This design was run with modified .lib files in place of the original ASAP7 PDK's. Gate delays, capacitances and power were changed (see the excerpt below), so these are not the results of the original ASAP7. The PDK's .lef, .gds and wire RC files are unchanged.

--- config.mk ---
export PLATFORM = asap7
export DESIGN_NAME = alu_ctrl_flat
export DESIGN_NICKNAME = d
export VERILOG_FILES = /design/src/rtl/alu_ctrl_if.sv /design/src/rtl/alu_ctrl.sv /design/src/flat_wrapper.sv
export SDC_FILE = /design/constraint.sdc
export NUM_CORES = 1
export LEC_CHECK = 0
export ABC_AREA = 1
export BUFFER_PORTS_ARGS = -buffer_cell BUFx2_ASAP7_75t_R
export CORE_ASPECT_RATIO = 1.75
export CORE_MARGIN = 1
export CORE_UTILIZATION = 45
export CORNER = TC
export CTS_BUF_LIST = BUFx8_ASAP7_75t_R
export DETAILED_ROUTE_END_ITERATION = 6
export PLACE_DENSITY = 0.65
export REMOVE_ABC_BUFFERS = 1
export SYNTH_ARGS = -nofsm -noshare
export SYNTH_HDL_FRONTEND = slang
export SYNTH_SLANG_ARGS = --single-unit
export TC_NLDM_LIB_FILES = /design/modified/asap7sc7p5t_AO_RVT_TT_nldm_211120.lib /design/modified/asap7sc7p5t_INVBUF_RVT_TT_nldm_220122.lib /design/modified/asap7sc7p5t_OA_RVT_TT_nldm_211120.lib /design/modified/asap7sc7p5t_SIMPLE_RVT_TT_nldm_211120.lib /design/modified/asap7sc7p5t_SEQ_RVT_TT_nldm_220123.lib
export TNS_END_PERCENT = 100
--- constraint.sdc ---
# times in ps, capacitances in fF
create_clock -name clk -period 290 [get_ports clk]
set_clock_uncertainty 20 [all_clocks]
set_input_delay 43.5 -clock clk [delete_from_list [all_inputs] [get_ports clk]]
set_output_delay 43.5 -clock clk [all_outputs]
set_load 2 [all_outputs]
--- src/rtl/alu_ctrl_if.sv ---
// alu_ctrl_pkg / alu_ctrl_if
//   Opcode type shared by the controller, its ALU and the instruction source,
//   and the instruction/response handshake bundle between a host and alu_ctrl.
//   master : instruction source (drives instr_*, resp_ready)
//   slave  : alu_ctrl (drives instr_ready, resp_valid, resp_data)
//   Build option: ALU_CTRL_IMM_EN adds instr_imm_sel / instr_imm.
`ifndef WORD_SIZE
`define WORD_SIZE 8
`endif

package alu_ctrl_pkg;
   typedef enum logic [3:0] {
      ADD = 4'd0,
      ADC = 4'd1,
      SUB = 4'd2,
      AND = 4'd3,
      OR  = 4'd4,
      XOR = 4'd5,
      CMP = 4'd6,
      INC = 4'd7,
      DEC = 4'd8,
      SHR = 4'd9,
      SHL = 4'd10
   } opcode_t;
endpackage

interface alu_ctrl_if #(
   parameter int WORD_SIZE = `WORD_SIZE,
   parameter int REG_AW    = 3
);
   import alu_ctrl_pkg::*;

   logic                 instr_valid;
   logic                 instr_ready;
   opcode_t              instr_op;
   logic [REG_AW-1:0]    instr_rx;
   logic [REG_AW-1:0]    instr_ry;
`ifdef ALU_CTRL_IMM_EN
   logic                 instr_imm_sel;
   logic [WORD_SIZE-1:0] instr_imm;
`endif
   logic                 resp_valid;
   logic                 resp_ready;
   logic [WORD_SIZE-1:0] resp_data;

`ifdef ALU_CTRL_IMM_EN
   modport master (
      output instr_valid, instr_op, instr_rx, instr_ry, instr_imm_sel, instr_imm, resp_ready,
      input  instr_ready, resp_valid, resp_data
   );
   modport slave (
      input  instr_valid, instr_op, instr_rx, instr_ry, instr_imm_sel, instr_imm, resp_ready,
      output instr_ready, resp_valid, resp_data
   );
`else
   modport master (
      output instr_valid, instr_op, instr_rx, instr_ry, resp_ready,
      input  instr_ready, resp_valid, resp_data
   );
   modport slave (
      input  instr_valid, instr_op, instr_rx, instr_ry, resp_ready,
      output instr_ready, resp_valid, resp_data
   );
`endif
endinterface

--- src/rtl/alu_ctrl.sv ---
// alu_ctrl
//   Sequences one instruction at a time through an external combinational ALU:
//   reads operands from a small register file, writes the result back, updates
//   the architectural flags and returns the result over a response handshake.
// Ports
//   clk, rst_n                     clock, async active-low reset
//   bus (alu_ctrl_if.slave)        instruction / response handshake
//   alu_opcode/a/b/carry_in        drive to ALU (idle value ADD, 0, 0, 0)
//   alu_out, alu_flag_c/z/n        ALU results
//   flag_c, flag_z, flag_n         architectural flags
//   host_wr_en/addr/data           register preload (IDLE only, beats instructions)
//   dbg_addr / dbg_data            combinational register read
// Build option: ALU_CTRL_IMM_EN selects a latched immediate as operand b.
//
// state | meaning
// IDLE  | waiting for instruction; host preload writes allowed
// EXEC  | operands driven to ALU
// WB    | operands held; result, register and flags captured at end of cycle
// RESP  | resp_valid held until resp_ready
`ifndef WORD_SIZE
`define WORD_SIZE 8
`endif

module alu_ctrl
   import alu_ctrl_pkg::*;
#(
   parameter int WORD_SIZE = `WORD_SIZE,
   parameter int NUM_REGS  = 8
) (
   input  logic                        clk,
   input  logic                        rst_n,
   alu_ctrl_if.slave                   bus,
   output opcode_t                     alu_opcode,
   output logic [WORD_SIZE-1:0]        alu_a,
   output logic [WORD_SIZE-1:0]        alu_b,
   output logic                        alu_carry_in,
   input  logic [WORD_SIZE-1:0]        alu_out,
   input  logic                        alu_flag_c,
   input  logic                        alu_flag_z,
   input  logic                        alu_flag_n,
   output logic                        flag_c,
   output logic                        flag_z,
   output logic                        flag_n,
   input  logic                        host_wr_en,
   input  logic [$clog2(NUM_REGS)-1:0] host_wr_addr,
   input  logic [WORD_SIZE-1:0]        host_wr_data,
   input  logic [$clog2(NUM_REGS)-1:0] dbg_addr,
   output logic [WORD_SIZE-1:0]        dbg_data
);
   localparam int REG_AW = $clog2(NUM_REGS);

   typedef enum logic [1:0] {IDLE, EXEC, WB, RESP} state_t;

   state_t               state, state_nx;
   opcode_t              op_q;
   logic [REG_AW-1:0]    rx_q, ry_q;
   logic [WORD_SIZE-1:0] resp_data_q;
   logic [WORD_SIZE-1:0] regs [NUM_REGS];
   logic [WORD_SIZE-1:0] operand_b;
   logic                 accept;
`ifdef ALU_CTRL_IMM_EN
   logic                 imm_sel_q;
   logic [WORD_SIZE-1:0] imm_q;
`endif

   // rst_n term keeps instr_ready low while reset is held, even though the
   // state register already reads IDLE.
   assign bus.instr_ready = rst_n && (state == IDLE) && !host_wr_en;
   assign accept          = bus.instr_valid && bus.instr_ready;
   assign bus.resp_valid  = (state == RESP);
   assign bus.resp_data   = resp_data_q;
   assign dbg_data        = regs[dbg_addr];

`ifdef ALU_CTRL_IMM_EN
   assign operand_b = imm_sel_q ? imm_q : regs[ry_q];
`else
   assign operand_b = regs[ry_q];
`endif

   always_ff @(posedge clk or negedge rst_n) begin
      if (!rst_n) begin
         state       <= IDLE;
         op_q        <= ADD;
         rx_q        <= '0;
         ry_q        <= '0;
         resp_data_q <= '0;
         flag_c      <= 1'b0;
         flag_z      <= 1'b0;
         flag_n      <= 1'b0;
`ifdef ALU_CTRL_IMM_EN
         imm_sel_q   <= 1'b0;
         imm_q       <= '0;
`endif
         for (int i = 0; i < NUM_REGS; i++) regs[i] <= '0;
      end else begin
         state <= state_nx;
         if (accept) begin
            op_q <= bus.instr_op;
            rx_q <= bus.instr_rx;
            ry_q <= bus.instr_ry;
`ifdef ALU_CTRL_IMM_EN
            imm_sel_q <= bus.instr_imm_sel;
            imm_q     <= bus.instr_imm;
`endif
         end
         if ((state == IDLE) && host_wr_en) regs[host_wr_addr] <= host_wr_data;
         if (state == WB) begin
            resp_data_q <= alu_out;
            if (op_q != CMP) regs[rx_q] <= alu_out;
            case (op_q)
               ADD, ADC, SUB: begin
                  flag_c <= alu_flag_c;
                  flag_z <= alu_flag_z;
                  flag_n <= alu_flag_n;
               end
               AND, OR, XOR, CMP: begin
                  flag_z <= alu_flag_z;
                  flag_n <= alu_flag_n;
               end
               default: ;
            endcase
         end
      end
   end

   always_comb begin
      state_nx     = state;
      alu_opcode   = ADD;
      alu_a        = '0;
      alu_b        = '0;
      alu_carry_in = 1'b0;
      if ((state == EXEC) || (state == WB)) begin
         alu_opcode   = op_q;
         alu_a        = regs[rx_q];
         alu_b        = operand_b;
         alu_carry_in = flag_c;
      end
      case (state)
         IDLE:    if (accept) state_nx = EXEC;
         EXEC:    state_nx = WB;
         WB:      state_nx = RESP;
         RESP:    if (bus.resp_ready) state_nx = IDLE;
         default: state_nx = IDLE;
      endcase
   end
endmodule
--- src/flat_wrapper.sv ---
// flat-port wrapper written by rule: the top's interface ports become plain ports
module alu_ctrl_flat import alu_ctrl_pkg::*;
#(
   parameter int WORD_SIZE = `WORD_SIZE,
   parameter int NUM_REGS  = 8
)
  (clk, rst_n, alu_opcode, alu_a, alu_b, alu_carry_in, alu_out, alu_flag_c, alu_flag_z, alu_flag_n, flag_c, flag_z, flag_n, host_wr_en, host_wr_addr, host_wr_data, dbg_addr, dbg_data, bus_instr_valid, bus_instr_op, bus_instr_rx, bus_instr_ry, bus_resp_ready, bus_instr_ready, bus_resp_valid, bus_resp_data);
  alu_ctrl_if #(.WORD_SIZE(WORD_SIZE)) bus_i ();
  input  logic clk;
  input  logic rst_n;
  output opcode_t alu_opcode;
  output logic [WORD_SIZE-1:0] alu_a;
  output logic [WORD_SIZE-1:0] alu_b;
  output logic alu_carry_in;
  input  logic [WORD_SIZE-1:0] alu_out;
  input  logic alu_flag_c;
  input  logic alu_flag_z;
  input  logic alu_flag_n;
  output logic flag_c;
  output logic flag_z;
  output logic flag_n;
  input  logic host_wr_en;
  input  logic [$clog2(NUM_REGS)-1:0] host_wr_addr;
  input  logic [WORD_SIZE-1:0] host_wr_data;
  input  logic [$clog2(NUM_REGS)-1:0] dbg_addr;
  output logic [WORD_SIZE-1:0] dbg_data;
  input wire logic [$bits(bus_i.instr_valid)-1:0] bus_instr_valid;
  input wire logic [$bits(bus_i.instr_op)-1:0] bus_instr_op;
  input wire logic [$bits(bus_i.instr_rx)-1:0] bus_instr_rx;
  input wire logic [$bits(bus_i.instr_ry)-1:0] bus_instr_ry;
  input wire logic [$bits(bus_i.resp_ready)-1:0] bus_resp_ready;
  output wire logic [$bits(bus_i.instr_ready)-1:0] bus_instr_ready;
  output wire logic [$bits(bus_i.resp_valid)-1:0] bus_resp_valid;
  output wire logic [$bits(bus_i.resp_data)-1:0] bus_resp_data;
  assign bus_i.instr_valid = bus_instr_valid;
  assign bus_i.instr_op = bus_instr_op;
  assign bus_i.instr_rx = bus_instr_rx;
  assign bus_i.instr_ry = bus_instr_ry;
  assign bus_i.resp_ready = bus_resp_ready;
  assign bus_instr_ready = bus_i.instr_ready;
  assign bus_resp_valid = bus_i.resp_valid;
  assign bus_resp_data = bus_i.resp_data;
  alu_ctrl #(.WORD_SIZE(WORD_SIZE), .NUM_REGS(NUM_REGS)) u_core (.clk(clk), .rst_n(rst_n), .bus(bus_i), .alu_opcode(alu_opcode), .alu_a(alu_a), .alu_b(alu_b), .alu_carry_in(alu_carry_in), .alu_out(alu_out), .alu_flag_c(alu_flag_c), .alu_flag_z(alu_flag_z), .alu_flag_n(alu_flag_n), .flag_c(flag_c), .flag_z(flag_z), .flag_n(flag_n), .host_wr_en(host_wr_en), .host_wr_addr(host_wr_addr), .host_wr_data(host_wr_data), .dbg_addr(dbg_addr), .dbg_data(dbg_data));
endmodule
--- asap7_excerpts/config.mk ---
# From asap7/config.mk (excerpt)
# A value set with ?= is a default, which the design's own settings replace.
export DONT_USE_CELLS          = *x1p*_ASAP7* *xp*_ASAP7*
export DONT_USE_CELLS          += SDF* ICG*
export IO_PLACER_H             ?= M4
export IO_PLACER_V             ?= M5
export MIN_ROUTING_LAYER       ?= M2
export MIN_CLK_ROUTING_LAYER   ?= M4
export MAX_ROUTING_LAYER       ?= M7
--- asap7_excerpts/tech.lef ---
# From asap7/lef/asap7_tech_1x_201209.lef (excerpt)
LAYER M2
  TYPE ROUTING ;
  DIRECTION HORIZONTAL ;
  WIDTH 0.018 ;
  PITCH 0.045 0.036 ;
END M2
LAYER M3
  TYPE ROUTING ;
  DIRECTION VERTICAL ;
  PITCH 0.036 ;
  WIDTH 0.018 ;
END M3
LAYER M4
  TYPE ROUTING ;
  DIRECTION HORIZONTAL ;
  PITCH 0.048 ;
  WIDTH 0.024 ;
END M4
LAYER M5
  TYPE ROUTING ;
  DIRECTION VERTICAL ;
  PITCH 0.048 ;
  WIDTH 0.024 ;
END M5
LAYER M6
  TYPE ROUTING ;
  DIRECTION HORIZONTAL ;
  PITCH 0.064 ;
  WIDTH 0.032 ;
END M6
LAYER M7
  TYPE ROUTING ;
  DIRECTION VERTICAL ;
  PITCH 0.064 ;
  WIDTH 0.032 ;
  TYPE ROUTING ;
  DIRECTION VERTICAL ;
END M7
# From asap7/lef/asap7sc7p5t_28_R_1x_220121a.lef (excerpt)
SITE asap7sc7p5t
  CLASS CORE ;
  SIZE 0.054 BY 0.270 ;
END asap7sc7p5t
--- asap7_excerpts/setRC.tcl ---
# From asap7/setRC.tcl (excerpt)
# kohm/um and fF/um, for estimates until the routed wires are extracted.
set_layer_rc -layer M2 -resistance 4.62311E-02 -capacitance 1.84542E-01
set_layer_rc -layer M3 -resistance 3.63251E-02 -capacitance 1.53955E-01
set_layer_rc -layer M4 -resistance 2.03083E-02 -capacitance 1.89434E-01
set_layer_rc -layer M5 -resistance 1.93005E-02 -capacitance 1.71593E-01
set_layer_rc -layer M6 -resistance 1.18619E-02 -capacitance 1.76146E-01
set_layer_rc -layer M7 -resistance 1.25311E-02 -capacitance 1.47030E-01
set_wire_rc -signal -resistance 3.23151E-02 -capacitance 1.73323E-01
set_wire_rc -clock -resistance 5.13971E-02 -capacitance 1.44549E-01
--- asap7_excerpts/modified/cells.lib ---
/* Modified .lib (not the original ASAP7 values) */
/* An excerpt, not the whole library; the values are the modified ones that the flow read. It holds,
   for a selection of cell families, the type with the most instances after synthesis (run 1). Some
   cells of the worst setup path after layout (run 1) are included. Delay tables are given for some
   arcs of that path, cut to the rows and columns near its slews and loads. The other tables are
   samples, cut to their first index points. Units and nominal conditions, the same in each file,
   are given once. Other cells, attributes and tables are omitted. */
/* /design/modified/asap7sc7p5t_AO_RVT_TT_nldm_211120.lib (modified) */
library (asap7sc7p5t_AO_RVT_TT_nldm_211120) {
  delay_model : table_lookup;
  capacitive_load_unit (1,ff);
  leakage_power_unit : "1pW";
  time_unit : "1ps";
  voltage_unit : "1V";
  nom_voltage : 0.7;
  lu_table_template (delay_template_7x7_x1) {
    variable_1 : input_net_transition;
    variable_2 : total_output_net_capacitance;
  }
  power_lut_template (power_template_7x7_x1) {
    variable_1 : input_transition_time;
    variable_2 : total_output_net_capacitance;
  }
  cell (AO21x1_ASAP7_75t_R) {
    area : 0.08748;
    leakage_power () {
      value : 100.706;
    }
    pin (Y) {
      direction : output;
      function : "(A1 * A2) + (B)";
      max_capacitance : 46.08;
      internal_power () {
        related_pin : "B";
        when : "(!A1 * !A2)";
        rise_power (power_template_7x7_x1) {
          index_1 ("5, 10, 20");
          index_2 ("0.72, 1.44, 2.88");
          values ( \
            "0.0626646, 0.0651781, 0.0672359", \
            "0.0600854, 0.0624569, 0.0645904", \
            "0.0575583, 0.059557, 0.0622492" \
          );
        }
      }
    }
    pin (A1) {
      direction : input;
      capacitance : 0.511543;
    }
    pin (A2) {
      direction : input;
      capacitance : 0.524418;
    }
    pin (B) {
      direction : input;
      capacitance : 0.525078;
    }
  }
  cell (AOI21x1_ASAP7_75t_R) {
    area : 0.11664;
    pin (Y) {
      direction : output;
      function : "(!A1 * !B) + (!A2 * !B)";
      max_capacitance : 23.04;
      timing () {
        related_pin : "A2";
        timing_sense : negative_unate;
        timing_type : combinational;
        cell_fall (delay_template_7x7_x1) {
          index_1 ("10, 20");
          index_2 ("0.36, 0.72, 1.44");
          values ( \
            "6.00878, 6.85866, 8.46579", \
            "7.35938, 8.33332, 10.1547" \
          );
        }
      }
    }
    pin (A1) {
      direction : input;
      capacitance : 1.02352;
    }
    pin (A2) {
      direction : input;
      capacitance : 0.886226;
    }
    pin (B) {
      direction : input;
      capacitance : 1.04362;
    }
  }
}
/* /design/modified/asap7sc7p5t_INVBUF_RVT_TT_nldm_220122.lib (modified) */
library (asap7sc7p5t_INVBUF_RVT_TT_nldm_211120) {
  lu_table_template (delay_template_7x7_x1) {
    variable_1 : input_net_transition;
    variable_2 : total_output_net_capacitance;
  }
  cell (BUFx2_ASAP7_75t_R) {
    area : 0.0729;
    leakage_power () {
      value : 114.598;
    }
    pin (Y) {
      direction : output;
      function : "A";
      max_capacitance : 92.16;
    }
    pin (A) {
      direction : input;
      capacitance : 0.406052;
    }
  }
  cell (BUFx6f_ASAP7_75t_R) {
    area : 0.1458;
    pin (Y) {
      direction : output;
      function : "A";
      max_capacitance : 184.32;
      timing () {
        related_pin : "A";
        timing_sense : positive_unate;
        timing_type : combinational;
        cell_rise (delay_template_7x7_x1) {
          index_1 ("20, 40, 80");
          index_2 ("5.76, 11.52");
          values ( \
            "28.3292, 33.7576", \
            "34.8041, 40.2921", \
            "43.6532, 49.2367" \
          );
        }
      }
    }
    pin (A) {
      direction : input;
      capacitance : 0.914181;
    }
  }
  cell (INVx1_ASAP7_75t_R) {
    area : 0.04374;
    leakage_power () {
      value : 32.7416;
    }
    pin (Y) {
      direction : output;
      function : "!A";
      max_capacitance : 46.08;
    }
    pin (A) {
      direction : input;
      capacitance : 0.42775;
    }
  }
  cell (INVx4_ASAP7_75t_R) {
    area : 0.08748;
    pin (Y) {
      direction : output;
      function : "!A";
      max_capacitance : 184.32;
      timing () {
        related_pin : "A";
        timing_sense : negative_unate;
        timing_type : combinational;
        cell_rise (delay_template_7x7_x1) {
          index_1 ("40, 80");
          index_2 ("2.88, 5.76, 11.52");
          values ( \
            "12.7195, 17.1755, 23.8243", \
            "17.113, 23.2201, 32.5003" \
          );
        }
      }
    }
    pin (A) {
      direction : input;
      capacitance : 1.61215;
    }
  }
}
/* /design/modified/asap7sc7p5t_OA_RVT_TT_nldm_211120.lib (modified) */
library (asap7sc7p5t_OA_RVT_TT_nldm_211120) {
  lu_table_template (delay_template_7x7_x1) {
    variable_1 : input_net_transition;
    variable_2 : total_output_net_capacitance;
  }
  cell (OAI21x1_ASAP7_75t_R) {
    area : 0.11664;
    leakage_power () {
      value : 112.068;
    }
    pin (Y) {
      direction : output;
      function : "(!A1 * !A2) + (!B)";
      max_capacitance : 46.08;
      timing () {
        related_pin : "A1";
        timing_sense : negative_unate;
        timing_type : combinational;
        cell_rise (delay_template_7x7_x1) {
          index_1 ("5, 10, 20");
          index_2 ("0.72, 1.44, 2.88");
          values ( \
            "9.40176, 11.9951, 17.1419", \
            "10.7822, 13.4016, 18.5808", \
            "13.6456, 16.4009, 21.5982" \
          );
        }
      }
    }
    pin (A1) {
      direction : input;
      capacitance : 0.77868;
    }
    pin (A2) {
      direction : input;
      capacitance : 0.666748;
    }
    pin (B) {
      direction : input;
      capacitance : 0.875483;
    }
  }
}
/* /design/modified/asap7sc7p5t_SIMPLE_RVT_TT_nldm_211120.lib (modified) */
library (asap7sc7p5t_SIMPLE_RVT_TT_nldm_211120) {
  lu_table_template (delay_template_7x7_x1) {
    variable_1 : input_net_transition;
    variable_2 : total_output_net_capacitance;
  }
  power_lut_template (power_template_7x7_x1) {
    variable_1 : input_transition_time;
    variable_2 : total_output_net_capacitance;
  }
  cell (AND3x1_ASAP7_75t_R) {
    area : 0.08748;
    leakage_power () {
      value : 48.3648;
    }
    pin (Y) {
      direction : output;
      function : "(A * B * C)";
      max_capacitance : 46.08;
      timing () {
        related_pin : "A";
        timing_sense : positive_unate;
        timing_type : combinational;
        cell_rise (delay_template_7x7_x1) {
          index_1 ("5, 10, 20");
          index_2 ("0.72, 1.44, 2.88");
          values ( \
            "15.3322, 17.9799, 22.5079", \
            "16.2393, 18.9201, 23.3961", \
            "18.2456, 20.8493, 25.3694" \
          );
        }
      }
    }
    pin (A) {
      direction : input;
      capacitance : 0.607448;
    }
    pin (B) {
      direction : input;
      capacitance : 0.569605;
    }
    pin (C) {
      direction : input;
      capacitance : 0.568859;
    }
  }
  cell (NAND2x1_ASAP7_75t_R) {
    area : 0.08748;
    leakage_power () {
      value : 52.0042;
    }
    pin (Y) {
      direction : output;
      function : "(!A) + (!B)";
      max_capacitance : 46.08;
      timing () {
        related_pin : "A";
        timing_sense : negative_unate;
        timing_type : combinational;
        cell_rise (delay_template_7x7_x1) {
          index_1 ("5, 10");
          index_2 ("0.72, 1.44");
          values ( \
            "10.3771, 13.3413", \
            "12.0925, 15.154" \
          );
        }
      }
    }
    pin (A) {
      direction : input;
      capacitance : 1.03969;
    }
    pin (B) {
      direction : input;
      capacitance : 1.03985;
    }
  }
  cell (NOR2x1_ASAP7_75t_R) {
    area : 0.08748;
    leakage_power () {
      value : 58.2646;
    }
    pin (Y) {
      direction : output;
      function : "(!A * !B)";
      max_capacitance : 46.08;
      timing () {
        related_pin : "B";
        timing_sense : negative_unate;
        timing_type : combinational;
        cell_fall (delay_template_7x7_x1) {
          index_1 ("10, 20, 40");
          index_2 ("0.72, 1.44");
          values ( \
            "8.60785, 10.9646", \
            "11.098, 14.0924", \
            "14.5144, 18.5957" \
          );
        }
      }
      internal_power () {
        related_pin : "B";
        rise_power (power_template_7x7_x1) {
          index_1 ("5, 10, 20");
          index_2 ("0.72, 1.44, 2.88");
          values ( \
            "0.157376, 0.16046, 0.162676", \
            "0.152386, 0.157132, 0.158449", \
            "0.148961, 0.151489, 0.154299" \
          );
        }
      }
    }
    pin (A) {
      direction : input;
      capacitance : 0.821115;
    }
    pin (B) {
      direction : input;
      capacitance : 0.834088;
    }
  }
  cell (OR3x1_ASAP7_75t_R) {
    area : 0.08748;
    leakage_power () {
      value : 44.4539;
    }
    pin (Y) {
      direction : output;
      function : "(A) + (B) + (C)";
      max_capacitance : 46.08;
      timing () {
        related_pin : "A";
        timing_sense : positive_unate;
        timing_type : combinational;
        cell_rise (delay_template_7x7_x1) {
          index_1 ("5, 10, 20");
          index_2 ("0.72, 1.44, 2.88");
          values ( \
            "10.7768, 13.2556, 17.9664", \
            "12.1341, 14.6083, 19.3264", \
            "14.4629, 16.943, 21.6664" \
          );
        }
      }
    }
    pin (A) {
      direction : input;
      capacitance : 0.556018;
    }
    pin (B) {
      direction : input;
      capacitance : 0.519878;
    }
    pin (C) {
      direction : input;
      capacitance : 0.520147;
    }
  }
  cell (TIEHIx1_ASAP7_75t_R) {
    area : 0.04374;
    leakage_power () {
      value : 0.552405;
    }
    pin (H) {
      direction : output;
      function : "1";
    }
  }
  cell (XNOR2x2_ASAP7_75t_R) {
    area : 0.16038;
    leakage_power () {
      value : 101.711;
    }
    pin (Y) {
      direction : output;
      function : "(A * B) + (!A * !B)";
      max_capacitance : 92.16;
      timing () {
        related_pin : "A";
        timing_sense : positive_unate;
        timing_type : combinational;
        when : "B";
        cell_rise (delay_template_7x7_x1) {
          index_1 ("5, 10, 20");
          index_2 ("1.44, 2.88");
          values ( \
            "25.6957, 30.0322", \
            "27.0505, 31.3865", \
            "29.6885, 34.0101" \
          );
        }
      }
    }
    pin (A) {
      direction : input;
      capacitance : 0.719765;
    }
    pin (B) {
      direction : input;
      capacitance : 0.695858;
    }
  }
}
/* /design/modified/asap7sc7p5t_SEQ_RVT_TT_nldm_220123.lib (modified) */
library (asap7sc7p5t_SEQ_RVT_TT_nldm_220123) {
  lu_table_template (delay_template_7x7) {
    variable_1 : input_net_transition;
    variable_2 : total_output_net_capacitance;
  }
  power_lut_template (passive_power_template_7x1) {
    variable_1 : input_transition_time;
  }
  cell (DFFASRHQNx1_ASAP7_75t_R) {
    area : 0.37908;
    leakage_power () {
      value : 135.621;
    }
    pin (QN) {
      direction : output;
      function : "IQN";
      max_capacitance : 46.08;
      timing () {
        related_pin : "CLK";
        timing_sense : non_unate;
        timing_type : rising_edge;
        cell_fall (delay_template_7x7) {
          index_1 ("5, 10, 20");
          index_2 ("5.76, 11.52");
          values ( \
            "67.7421, 85.8984", \
            "69.1946, 87.355", \
            "72.0197, 90.1816" \
          );
        }
      }
    }
    pin (CLK) {
      direction : input;
      capacitance : 0.324029;
      internal_power () {
        when : "(!D * !RESETN * !SETN * !QN)";
        rise_power (passive_power_template_7x1) {
          index_1 ("5, 10, 20");
          values ( \
            "0.19759, 0.19544, 0.191829" \
          );
        }
      }
    }
    pin (D) {
      direction : input;
      capacitance : 0.393175;
    }
    pin (RESETN) {
      direction : input;
      capacitance : 0.517853;
    }
    pin (SETN) {
      direction : input;
      capacitance : 0.755615;
    }
    ff (IQN,IQNN) {
      clear : "!SETN";
      clocked_on : "CLK";
      next_state : "!D";
      preset : "!RESETN";
    }
  }
}
(results with the modified .lib)
=== The excerpt's cells in the synthesized netlist (run 1) ===
{| class="wikitable"
|+ Instances and area
! cell type !! number !! area (um2)
|-
| AO21x1 || 119 || 10.410
|-
| NOR2x1 || 118 || 10.323
|-
| INVx1 || 99 || 4.330
|-
| DFFASRHQNx1 || 87 || 32.980
|-
| OAI21x1 || 76 || 8.865
|-
| AOI21x1 || 74 || 8.631
|-
| AND3x1 || 70 || 6.124
|-
| NAND2x1 || 53 || 4.636
|-
| BUFx2 || 50 || 3.645
|-
| OR3x1 || 4 || 0.350
|-
| BUFx6f || 3 || 0.437
|-
| XNOR2x2 || 1 || 0.160
|-
| TIEHIx1 || 1 || 0.044
|-
| other types (19) || 167 || 22.234
|-
| total || 922 || 113.170
|}

=== Cell delays on the worst setup path of the routed design (run 1) ===
Extracted parasitics: loads include the wires, and delays are computed at the effective capacitance, not at the whole load.

* Path kind: flip-flop to output port
* Clock arrival at the launching flip-flop: 69.6 ps

{| class="wikitable"
|+ Arc by arc
! cell type !! arc !! edges !! wire delay to the input (ps) !! input slew (ps) !! output load (fF) !! arc delay (ps)
|-
| DFFASRHQNx1 || CLK to QN || rise to fall || 0.0 || 19.9 || 5.91 || 72.3
|-
| INVx4 || A to Y || fall to rise || 0.5 || 49.4 || 7.42 || 20.2
|-
| BUFx6f || A to Y || rise to rise || 1.2 || 25.9 || 6.08 || 30.4
|-
| NOR2x1 || B to Y || rise to fall || 0.3 || 17.5 || 0.55 || 9.8
|-
| OA21x2 || A2 to Y || fall to fall || 0.0 || 15.7 || 0.82 || 23.1
|-
| OAI21x1 || A1 to Y || fall to rise || 0.1 || 8.3 || 1.01 || 11.3
|-
| AOI21x1 || A2 to Y || rise to fall || 0.1 || 15.5 || 0.51 || 7.1
|-
| BUFx2 || A to Y || fall to fall || 0.0 || 10.1 || 2.22 || 27.9
|}

* Data arrival time: 274.1 ps
* Data required time: 226.5 ps
* Setup slack: -47.6 ps

(results with the modified .lib)
==> results of run 1 <==
[critical path, cell delays in order, from the launching register on]
cell         delay (ps)
DFFASRHQNx1          72
INVx4                20
BUFx6f               30
NOR2x1               10
OA21x2               23
OAI21x1              11
AOI21x1               7
BUFx2                28
[through the flow]
step / std cells / util [%] / total power, uW / area [um2] / setup WS (ps)
detailed placement: 1202 / 49.97 / 2238 / 124.0 / 14.85
floorplan: 927 / - / 1825 / 109.4 / -170.3
CTS: 1280 / 53.54 / 2508 / 132.8 / -46.87
global route: 1299 / 54.76 / 2715 / 135.9 / -57.31
finish: 1299 / 54.76 / 2590 / 135.9 / -47.62
global placement: 1202 / 49.97 / 2225 / 124.0 / 18.40
[logic make-up after synthesis]
group / after synthesis / synth area share [%]
AO/OA/AOI/OAI: 369 / 38.08
AND/OR/NAND/NOR: 274 / 21.45
buffers and inverters: 190 / 11.14
flip-flops: 87 / 29.14
XOR/XNOR: 1 / 0.1417
other: 1 / 0.03865
[registers in the layout, summed over array words and instances, names as in the netlist]
name,count
u_core.rx_q,3
u_core.flag_z,1
u_core.state,2
u_core.op_q,4
u_core.regs,64
u_core.bus.resp_data,8
u_core.flag_n,1
u_core.ry_q,3
u_core.flag_c,1
[power by group]
part | leakage [uW] | internal, uW | switching (uW)
combinational | 0.0597 | 627 | 1090
clock | 0.00220 | 65.2 | 103
sequential | 0.00729 | 473 | 236
[layout make-up]
type	instances	area [um2]	area share (%)
repair buffers	201	19.52	14.37
clock inverters	6	0.3499	0.2576
well taps	154	4.491	3.305
clock buffers	10	1.750	1.288
tie cells	87	3.805	2.801
inverters	109	5.147	3.788
repair inverters	1	0.07290	0.05366
multi-input cells	644	67.74	49.86
flip-flops and latches	87	32.98	24.28
[routing by layer]
metal  vias up  part of all wire (%)  routed length (um)
M6           0                     0                   0
M3         444                    59                1733
M2        5054                    32                 943
M4          82                   6.6                 196
M1        3452                     -                   -
M5           0                   2.7                  80
M7           -                     0                   0
[final timing paths]
kind | to | slack [ps] | cells past startpoint
max reg2reg | u_core.regs[58]$_DFF_PN0_ | 5 | 8
min reg2reg | u_core.flag_n$_DFFE_PN0P_ | 24 | 1
max in group asynchronous | u_core.regs[21]$_DFF_PN0_ | 175 | 3
min in group asynchronous | u_core.op_q[3]$_DFFE_PN0P_ | 12 | 3
min | u_core.op_q[3]$_DFFE_PN0P_ | 7 | 3
max | alu_a[7] | -48 | 7
[cells in the final DEF (no fill, tap or decap)]
master,n
AND2x2,22
AND2x4,1
AND3x1,67
AND3x2,2
AND3x4,1
AND4x1,1
AO21x1,119
AO22x1,2
AOI211x1,48
AOI21x1,74
AOI221x1,8
AOI22x1,14
BUFx12f,11
BUFx2,105
BUFx3,57
BUFx4f,3
BUFx6f,25
BUFx8,10
DFFASRHQNx1,87
INVx1,102
INVx11,1
INVx2,5
INVx3,5
INVx4,3
NAND2x1,52
NAND2x2,5
NOR2x1,118
OA21x2,28
OAI21x1,76
OR2x2,1
OR3x1,4
TIEHIx1,87
XNOR2x2,1
[repair_timing]
| action | in CTS | in global routing |
|---|---|---|
| hold buffers | 43 | 1 |
| setup buffers | 16 | 16 |
| endpoints found under the setup margin | 25 | 86 |
| gates resized for setup | 45 | 40 |
| gates cloned | 4 | 5 |
| pin swaps | 0 | 16 |
| endpoints found under the hold margin | 65 | 8 |
==> metrics.csv, run 1 <==
stage;metric;value;unit
sta;whs;6.544;ps
cells_and_area;drive_gt1_share;24.98;%
yosys;ys_top_cells_by_count;AO21x1, NOR2x1, INVx1, DFFASRHQNx1, OAI21x1;
yosys;yosysTopAreaCell;DFFASRHQNx1;
sta;finalSetupViolCount;21;
yosys;synth.area.top_cells;DFFASRHQNx1, AO21x1, NOR2x1;
yosys;synth.top_cell.area_share;29.14;%
cells_and_area;area_delta_synth_final;20.05;%
clock_tree;cts.sinks;87;
sta;clock.fmax;2962;MHz
floorplanning;die_x;13.99;um
clock_tree;clk_path_buf_depth;2;
clock_tree;ctsHtreeMaxLevel;3;
sta;rsz0062_at_grt;true;
critical_path;cp-end-kind;primary output;
critical_path;critPathLaunch;u_core.rx_q[0]$_DFFE_PN0P_;
global_routing;grt_overflow;0;
critical_path;r2r_start;u_core.state[0]$_DFFE_PN0P_;
job;maxCapViolCount;0;
power;vdd_drop_max;7.421;mV
yosys;synth_cell_type_count;32;
clock_tree;insertion_delay;70;ps
sta;drv_slew;0;
placed_design;io_buffers;81;
critical_path;arrival;274;ps
global_routing;grt_max_degree;88;
placed_design;gp_congestion;0.5797;
power;power.leakage;0.06916;uW
yosys;synth-async-reset-ratio;100.0;%
yosys;synth_area;113.2;um2
routing;final_antenna_net_count;0;
worst_hold_path;min_path_type;input port to flip-flop;
sta;tightest_slew;184.7;ps
run_status;violations;negative setup slack;
routing;vias_per_cell;6.953;
critical_path;crit_type;flip-flop to primary output;
floorplanning;dieArea;321.4;um2
clock_tree;cts.clk_slew.worst_paths;20;ps
critical_path;cp-start-kind;flip-flop;
clock_tree;cts_buffers;9;
placed_design;dp_hpwl;2220;um
yosys;synth_seq_area_share;29.14;%
clock_tree;cts_tree;built;
yosys;synthCells;922;
worst_hold_path;hp-start;bus_instr_valid;
floorplanning;ios;82;
floorplanning;start_util;45.61;%
cells_and_area;antenna_cells;0;
global_routing;grt_usage;11.11;%
routing;dr.first_iter.drc_count;192;
sta;finalCriticalPeriod;337.6;ps
yosys;yosysMostFrequentCell;AO21x1;
routing;firstDrtPassIters;4;
sta;fin_crit_sh;116.4;%
critical_path;worst_ep_required_time;227;ps
sta;fin_ws;-47.62;ps
yosys;syn_area_per_cell;0.1227;um2
cells_and_area;n_fill_cell;1405;
floorplanning;die_y;22.98;um
global_routing;grtUsagem2;21.92;%
global_routing;grt_pass1_wl;4458;um
critical_path;crit_fanout;6;
sta;finalHoldViolCount;0;
routing;wire_per_inst;2.275;um
global_routing;m4_usage;1.872;%
cells_and_area;fin_nets;1180;
routing;routed_wl;2955;um
yosys;synth-seq-cells;87;
floorplanning;core-area;248.1;um2
run_status;outcome;finished, violations left;
global_routing;grt_pass1_vias;8266;
global_routing;grt-busiest-layer;M3;
sta;setup_tns;-875.9;ps
yosys;yosys_warnings;1;
floorplanning;rows;77;
clock_tree;cts_root_buf;BUFx8;
sta;max_slew_margin;42.28;%
power;power_density;19070;nW/um2
yosys;synth-main-ff-cell;DFFASRHQNx1;
routing;vias;9032;
global_routing;use_m3;26.58;%
routing;drc_errors;0;
No activity file was read; power rests on OpenSTA's default activity.
==> run 2: changes to the inputs <==
CAP_MARGIN = 5   (was unset)
REMOVE_ABC_BUFFERS = unset   (was 1)
clock period = 320 ps   (was 290 ps; I/O delays follow)
(results with the modified .lib)
==> metrics.csv, run 2 (synthesis results as in run 1) <==
stage;metric;value;unit;change
run_status;outcome;finished, violations left;;unchanged
run_status;violations;negative setup slack;;unchanged
clock_tree;ctsHtreeMaxLevel;3;;unchanged
placed_design;placed_area;123.6;um2;was 124.0 um2
clock_tree;cts.sinks;87;;unchanged
sta;finalHoldViolCount;0;;unchanged
floorplanning;ios;82;;unchanged
sta;finalSetupViolCount;20;;was 21
sta;finalCriticalPeriod;351.1;ps;
sta;drv_slew;0;;unchanged
power;power_density;17470;nW/um2;was 19070 nW/um2
clock_tree;cts_root_buf;BUFx8;;unchanged
routing;final_antenna_net_count;0;;unchanged
critical_path;cp-start-kind;flip-flop;;unchanged
cells_and_area;multi_input_area;67.71;um2;was 67.74 um2
routing;drc_errors;0;;unchanged
sta;fin_crit_sh;109.7;%;
sta;setup_tns;-231.9;ps;was -875.9 ps
global_routing;grt_pass1_vias;8254;;was 8266
cells_and_area;largest_reg_flops;64;;unchanged
global_routing;grt_usage;11.55;%;was 11.11%
sta;max_slew_margin;53.19;%;was 42.28%
cells_and_area;final_core_util;53.84;%;was 54.76%
placed_design;numPlacedInstances;1197;;was 1202
critical_path;worst_ep_required_time;252;ps;was 227 ps
global_routing;grt_max_degree;45;;was 88
power;power.leakage;0.06592;uW;was 0.06916 uW
sta;fin_ws;-31.13;ps;was -47.62 ps
floorplanning;die_x;13.99;um;unchanged
cells_and_area;drive_gt1_share;22.84;%;was 24.98%
cells_and_area;antenna_cells;0;;unchanged
sta;rsz0062_at_grt;true;;unchanged
routing;dr.first_iter.drc_count;192;;unchanged
routing;firstDrtPassIters;4;;unchanged
cells_and_area;final_cell_mix;AO21x1, NOR2x1, BUFx2;;unchanged
global_routing;grt_overflow;0;;unchanged
cells_and_area;final_common_cell;AO21x1;;unchanged
placed_design;gp_congestion;0.5712;;was 0.5797
cells_and_area;seqCellArea;32.98;um2;unchanged
routing;vias;9063;;was 9032
critical_path;crit_type;flip-flop to primary output;;unchanged
routing;vias_per_cell;7.159;;was 6.953
clock_tree;cts_buffers;9;;unchanged
cells_and_area;fin_area;133.6;um2;was 135.9 um2
power;vdd_drop_max;4.748;mV;was 7.421 mV
floorplanning;rows;77;;unchanged
critical_path;crit_fanout;25;;was 6
critical_path;arrival;283;ps;was 274 ps
cells_and_area;regMostFlops;u_core.regs;;unchanged
worst_hold_path;hold_path_depth;3;;unchanged
cells_and_area;instances_no_fill;1266;;was 1299
floorplanning;core-area;248.1;um2;unchanged
worst_hold_path;min_path_type;input port to flip-flop;;unchanged
critical_path;cp-end-kind;primary output;;unchanged
clock_tree;cts.clk_slew.worst_paths;21;ps;was 20 ps
floorplanning;die_y;22.98;um;unchanged
cells_and_area;n_fill_cell;1411;;was 1405
floorplanning;dieArea;321.4;um2;unchanged
floorplanning;start_util;45.61;%;unchanged
clock_tree;clk_path_buf_depth;2;;unchanged
routing;routed_wl;3051;um;was 2955 um
placed_design;dp_hpwl;2308;um;was 2220 um
clock_tree;cts_tree;built;;unchanged
routing;wire_per_inst;2.410;um;was 2.275 um
critical_path;rr_worst_depth;7;;was 8
placed_design;io_buffers;81;;unchanged
sta;clock.fmax;2848;MHz;
clock_tree;insertion_delay;71;ps;was 70 ps
sta;tightest_slew;149.8;ps;was 184.7 ps
global_routing;grt_pass1_wl;4622;um;was 4458 um
job;maxCapViolCount;0;;unchanged
cells_and_area;fin_nets;1147;;was 1180
cells_and_area;area_delta_synth_final;18.04;%;was 20.05%
==> run 2: cell types whose count changed in the layout (fill, tap and decap cells not counted), sizes merged <==
cell,before,now
INV,116,113
BUF,211,179
CKINVDC,0,2
==> run 2: worst max-delay path: stages (launching register included) <==
cell and delay (ps):
DFFASRHQNx1 67, BUFx12f 39, NAND2x1 24, AO21x1 16, AO21x1 15, AOI21x1 7
BUFx2 28
==> run 2: report_power, final <==
| part | total [uW] | internal (uW) | switching [uW] |
|---|---|---|---|
| registers | 647 | 428 | 219 |
| clock network | 171 | 63.9 | 107 |
| logic | 1520 | 547 | 969 |
| total | 2330 | 1040 | 1290 |
==> run 2: cell type report <==
cell class / instances / area share, %
clock buffer: 10 / 1.310
clock inverter: 6 / 0.7968
inverter: 109 / 3.831
multi-input combinational: 644 / 50.69
sequential: 87 / 24.69
tap: 154 / 3.362
tie: 87 / 2.849
timing repair buffer: 169 / 12.48
==> run 2: layer usage <==
| layer | vias up | GRT usage (%) | routed length (um) |
|---|---|---|---|
| M1 | 3386 | - | - |
| M2 | 5118 | 24.06 | 1068 |
| M3 | 490 | 26.46 | 1686 |
| M4 | 67 | 2.070 | 202 |
| M5 | 2 | 3.022 | 93 |
| M6 | 0 | 0 | 0 |
| M7 | - | 0 | 0 |
==> run 2: final timing paths <==
check	from	end	slack (ps)
max	u_core.rx_q[0]$_DFFE_PN0P_	alu_a[5]	-31
min	host_wr_data[5]	u_core.regs[29]$_DFF_PN0_	3
max reg2reg	u_core.rx_q[0]$_DFFE_PN0P_	u_core.regs[54]$_DFF_PN0_	8
min reg2reg	u_core.flag_n$_DFFE_PN0P_	u_core.flag_n$_DFFE_PN0P_	25
max in group asynchronous	rst_n	u_core.regs[1]$_DFF_PN0_	227
min in group asynchronous	rst_n	u_core.regs[51]$_DFF_PN0_	10
==> run 2: per-stage QoR <==
step | hold slack [ps] | setup WS [ps] | total power [uW]
2_1_floorplan | 10.22 | 48.65 | 1744
3_3_place_gp | 23.74 | 38.76 | 2018
3_5_place_dp | 25.12 | 35.94 | 2030
4_1_cts | 0.08926 | -23.82 | 2308
5_1_grt | 1.089 | -35.71 | 2447
6_report | 2.889 | -31.13 | 2333
==> run 2: repair_timing <==
action / CTS / global route
resized for setup: 48 / 14
endpoints found under the hold margin: 51 / 4
pin swaps: 4 / 0
cloned: 5 / 1
hold buffers: 32 / 3
setup buffers: 12 / 0
setup endpoints to repair: 16 / 22
==> run 3: changes to the inputs <==
CORE_UTILIZATION = 60   (was 45)
PLACE_DENSITY = 0.82   (was 0.65)
(results with the modified .lib)
==> metrics.csv, run 3 (synthesis results as in run 1) <==
stage;metric;value;unit;change
sta;tightest_slew;173.5;ps;was 149.8 ps
sta;finalHoldViolCount;0;;unchanged
power;p_int;994.8;uW;was 1038 uW
run_status;outcome;finished, violations left;;unchanged
critical_path;arrival;282;ps;was 283 ps
floorplanning;ios;82;;unchanged
critical_path;path_cells;BUFx12f, NAND2x1, AO21x1, AO21x1, AOI21x1, BUFx2;;unchanged
power;pwr-share-comb;64.3;%;was 65.0%
placed_design;dp_hpwl;2122;um;was 2308 um
critical_path;cp-end-kind;primary output;;unchanged
routing;routed_wl;2843;um;was 3051 um
cells_and_area;drive_gt1_share;22.14;%;was 22.84%
clock_tree;clk_path_buf_depth;2;;unchanged
sta;whs;3.611;ps;was 2.889 ps
power;power_density;17420;nW/um2;was 17470 nW/um2
global_routing;use_m3;33.38;%;was 26.46%
worst_hold_path;min_path_type;input port to flip-flop;;unchanged
floorplanning;start_util;61.57;%;was 45.61%
sta;clock.fmax;2857;MHz;was 2848 MHz
clock_tree;ctsHtreeMaxLevel;3;;unchanged
routing;drc_errors;0;;unchanged
power;total_power;2272;uW;was 2333 uW
placed_design;io_buffers;81;;unchanged
global_routing;grt_usage;13.99;%;was 11.55%
global_routing;grt_pass1_vias;8286;;was 8254
power;power.leakage;0.06293;uW;was 0.06592 uW
power;vdd_drop_max;12.12;mV;was 4.748 mV
global_routing;grt_overflow;0;;unchanged
cells_and_area;regMostFlops;u_core.regs;;unchanged
cells_and_area;final_common_cell;AO21x1;;unchanged
power;switching_share;56.21;%;was 55.50%
run_status;violations;negative setup slack;;unchanged
clock_tree;cts.sinks;87;;unchanged
power;clockPowerShare;7.0;%;was 7.3%
cells_and_area;fin_area;130.4;um2;was 133.6 um2
routing;firstDrtPassIters;4;;unchanged
critical_path;cp-start-kind;flip-flop;;unchanged
placed_design;gp_congestion;0.6053;;was 0.5712
floorplanning;dieArea;249.7;um2;was 321.4 um2
clock_tree;cts_buffers;9;;unchanged
routing;vias_per_cell;7.338;;was 7.159
floorplanning;die_x;12.38;um;was 13.99 um
sta;setup_tns;-357.6;ps;was -231.9 ps
routing;wire_per_inst;2.304;um;was 2.410 um
critical_path;path_common_cell;AO21x1;;unchanged
critical_path;critPathMaxStageDelay;66;ps;was 67 ps
global_routing;grt_max_degree;59;;was 45
cells_and_area;area_delta_synth_final;15.23;%;was 18.04%
sta;max_slew_margin;45.77;%;was 53.19%
floorplanning;core-area;183.8;um2;was 248.1 um2
placed_design;placed_area;122.4;um2;was 123.6 um2
clock_tree;cts_tree;built;;unchanged
global_routing;grt_pass1_wl;4385;um;was 4622 um
power;p_sw;1277;uW;was 1295 uW
routing;final_antenna_net_count;0;;unchanged
floorplanning;die_y;20.17;um;was 22.98 um
global_routing;m4_usage;1.862;%;was 2.070%
sta;rsz0062_at_grt;true;;unchanged
critical_path;worst_ep_required_time;252;ps;about the same
sta;finalCriticalPeriod;350.0;ps;was 351.1 ps
critical_path;crit_fanout;25;;unchanged
critical_path;crit_family;flip-flops;;was buffers and inverters
global_routing;grtUsagem2;27.68;%;was 24.06%
clock_tree;cts_root_buf;BUFx8;;unchanged
clock_tree;insertion_delay;70;ps;was 71 ps
routing;dr.first_iter.drc_count;260;;was 192
sta;fin_crit_sh;109.4;%;was 109.7%
cells_and_area;largest_reg_flops;64;;unchanged
sta;fin_ws;-29.98;ps;was -31.13 ps
cells_and_area;antenna_cells;0;;unchanged
routing;vias;9055;;was 9063
critical_path;critPathSlowestCell;DFFASRHQNx1;;unchanged
cells_and_area;final_core_util;70.95;%;was 53.84%
job;maxCapViolCount;0;;unchanged
floorplanning;rows;66;;was 77
sta;finalSetupViolCount;21;;was 20
cells_and_area;final_cell_mix;AO21x1, NOR2x1, BUFx2;;unchanged
critical_path;cp_num_buf_inv;2;;unchanged
global_routing;grt-busiest-layer;M3;;unchanged
sta;drv_slew;0;;unchanged
clock_tree;cts.clk_slew.worst_paths;22;ps;was 21 ps
power;seqPwrFrac;28.7;%;was 27.7%
cells_and_area;fin_nets;1137;;was 1147
critical_path;crit_type;flip-flop to primary output;;unchanged
run 3: changes by cell type in the layout (fill, tap and decap cells not counted), moves of 3 or more:
cell / delta
BUFx12f: -6
BUFx6f: -5
INVx3: -3
INVx4: +4
run 3: path summary, 6_finish.rpt:
path / start / end / slack [ps] / cells after the start
worst max-delay path: u_core.rx_q[0]$_DFFE_PN0P_ / alu_a[5] / -30 / 6
worst min-delay path: host_wr_data[1] / u_core.regs[41]$_DFF_PN0_ / 4 / 3
worst max register to register: u_core.rx_q[0]$_DFFE_PN0P_ / u_core.regs[31]$_DFF_PN0_ / 24 / 6
worst min register to register: u_core.flag_n$_DFFE_PN0P_ / u_core.flag_n$_DFFE_PN0P_ / 25 / 1
max in group asynchronous: rst_n / u_core.regs[7]$_DFF_PN0_ / 201 / 2
min in group asynchronous: rst_n / u_core.regs[10]$_DFF_PN0_ / 16 / 2
run 3: worst register-to-register path: stages, from the launching register on:
cell and delay, ps:
DFFASRHQNx1 65, BUFx3 47, AND3x1 55, BUFx3 63, AOI211x1 20, INVx1 11, OAI21x1 9
run 3: what timing repair did:
item                                    4_1_cts  5_1_grt
cloned                                        8        2
hold endpoints to repair                     23        7
resized for setup                            42       13
endpoints found under the setup margin       21       22
setup buffers                                 8        1
hold buffers                                 24        5
pin swaps                                     3        7
run 3: per-layer routing:
layer	vias to the layer above	routed length (um)
M1	3366	-
M2	4939	807
M3	658	1669
M4	92	270
M5	0	96
M6	0	0
M7	-	0
run 3: layout make-up:
type / instances / area (um2)
multi-input cells: 644 / 67.83
repair buffers: 158 / 14.42
flip-flops and latches: 87 / 32.98
fillers: 969 / 53.39
well taps: 132 / 3.849
inverters: 109 / 5.118
clock buffers: 10 / 1.750
clock inverters: 6 / 0.5540
tie cells: 87 / 3.805
repair inverters: 1 / 0.1021
run 3: through the flow:
stage / std cells / setup slack (ps)
floorplan: 1008 / 48.65
global placement: 1172 / 42.39
detailed placement: 1172 / 39.20
CTS: 1228 / -23.64
global route: 1234 / -33.81
finish: 1234 / -29.98
run 3: power by group through the flow:
| stage | clock network [uW] | logic (uW) | registers (uW) |
|---|---|---|---|
| after floorplan | 0 | 1160 | 580 |
| after CTS | 160 | 1430 | 644 |
| after detailed placement | 0 | 1350 | 656 |
| final | 159 | 1460 | 653 |
| after global placement | 0 | 1330 | 654 |
| after global routing | 170 | 1540 | 659 |
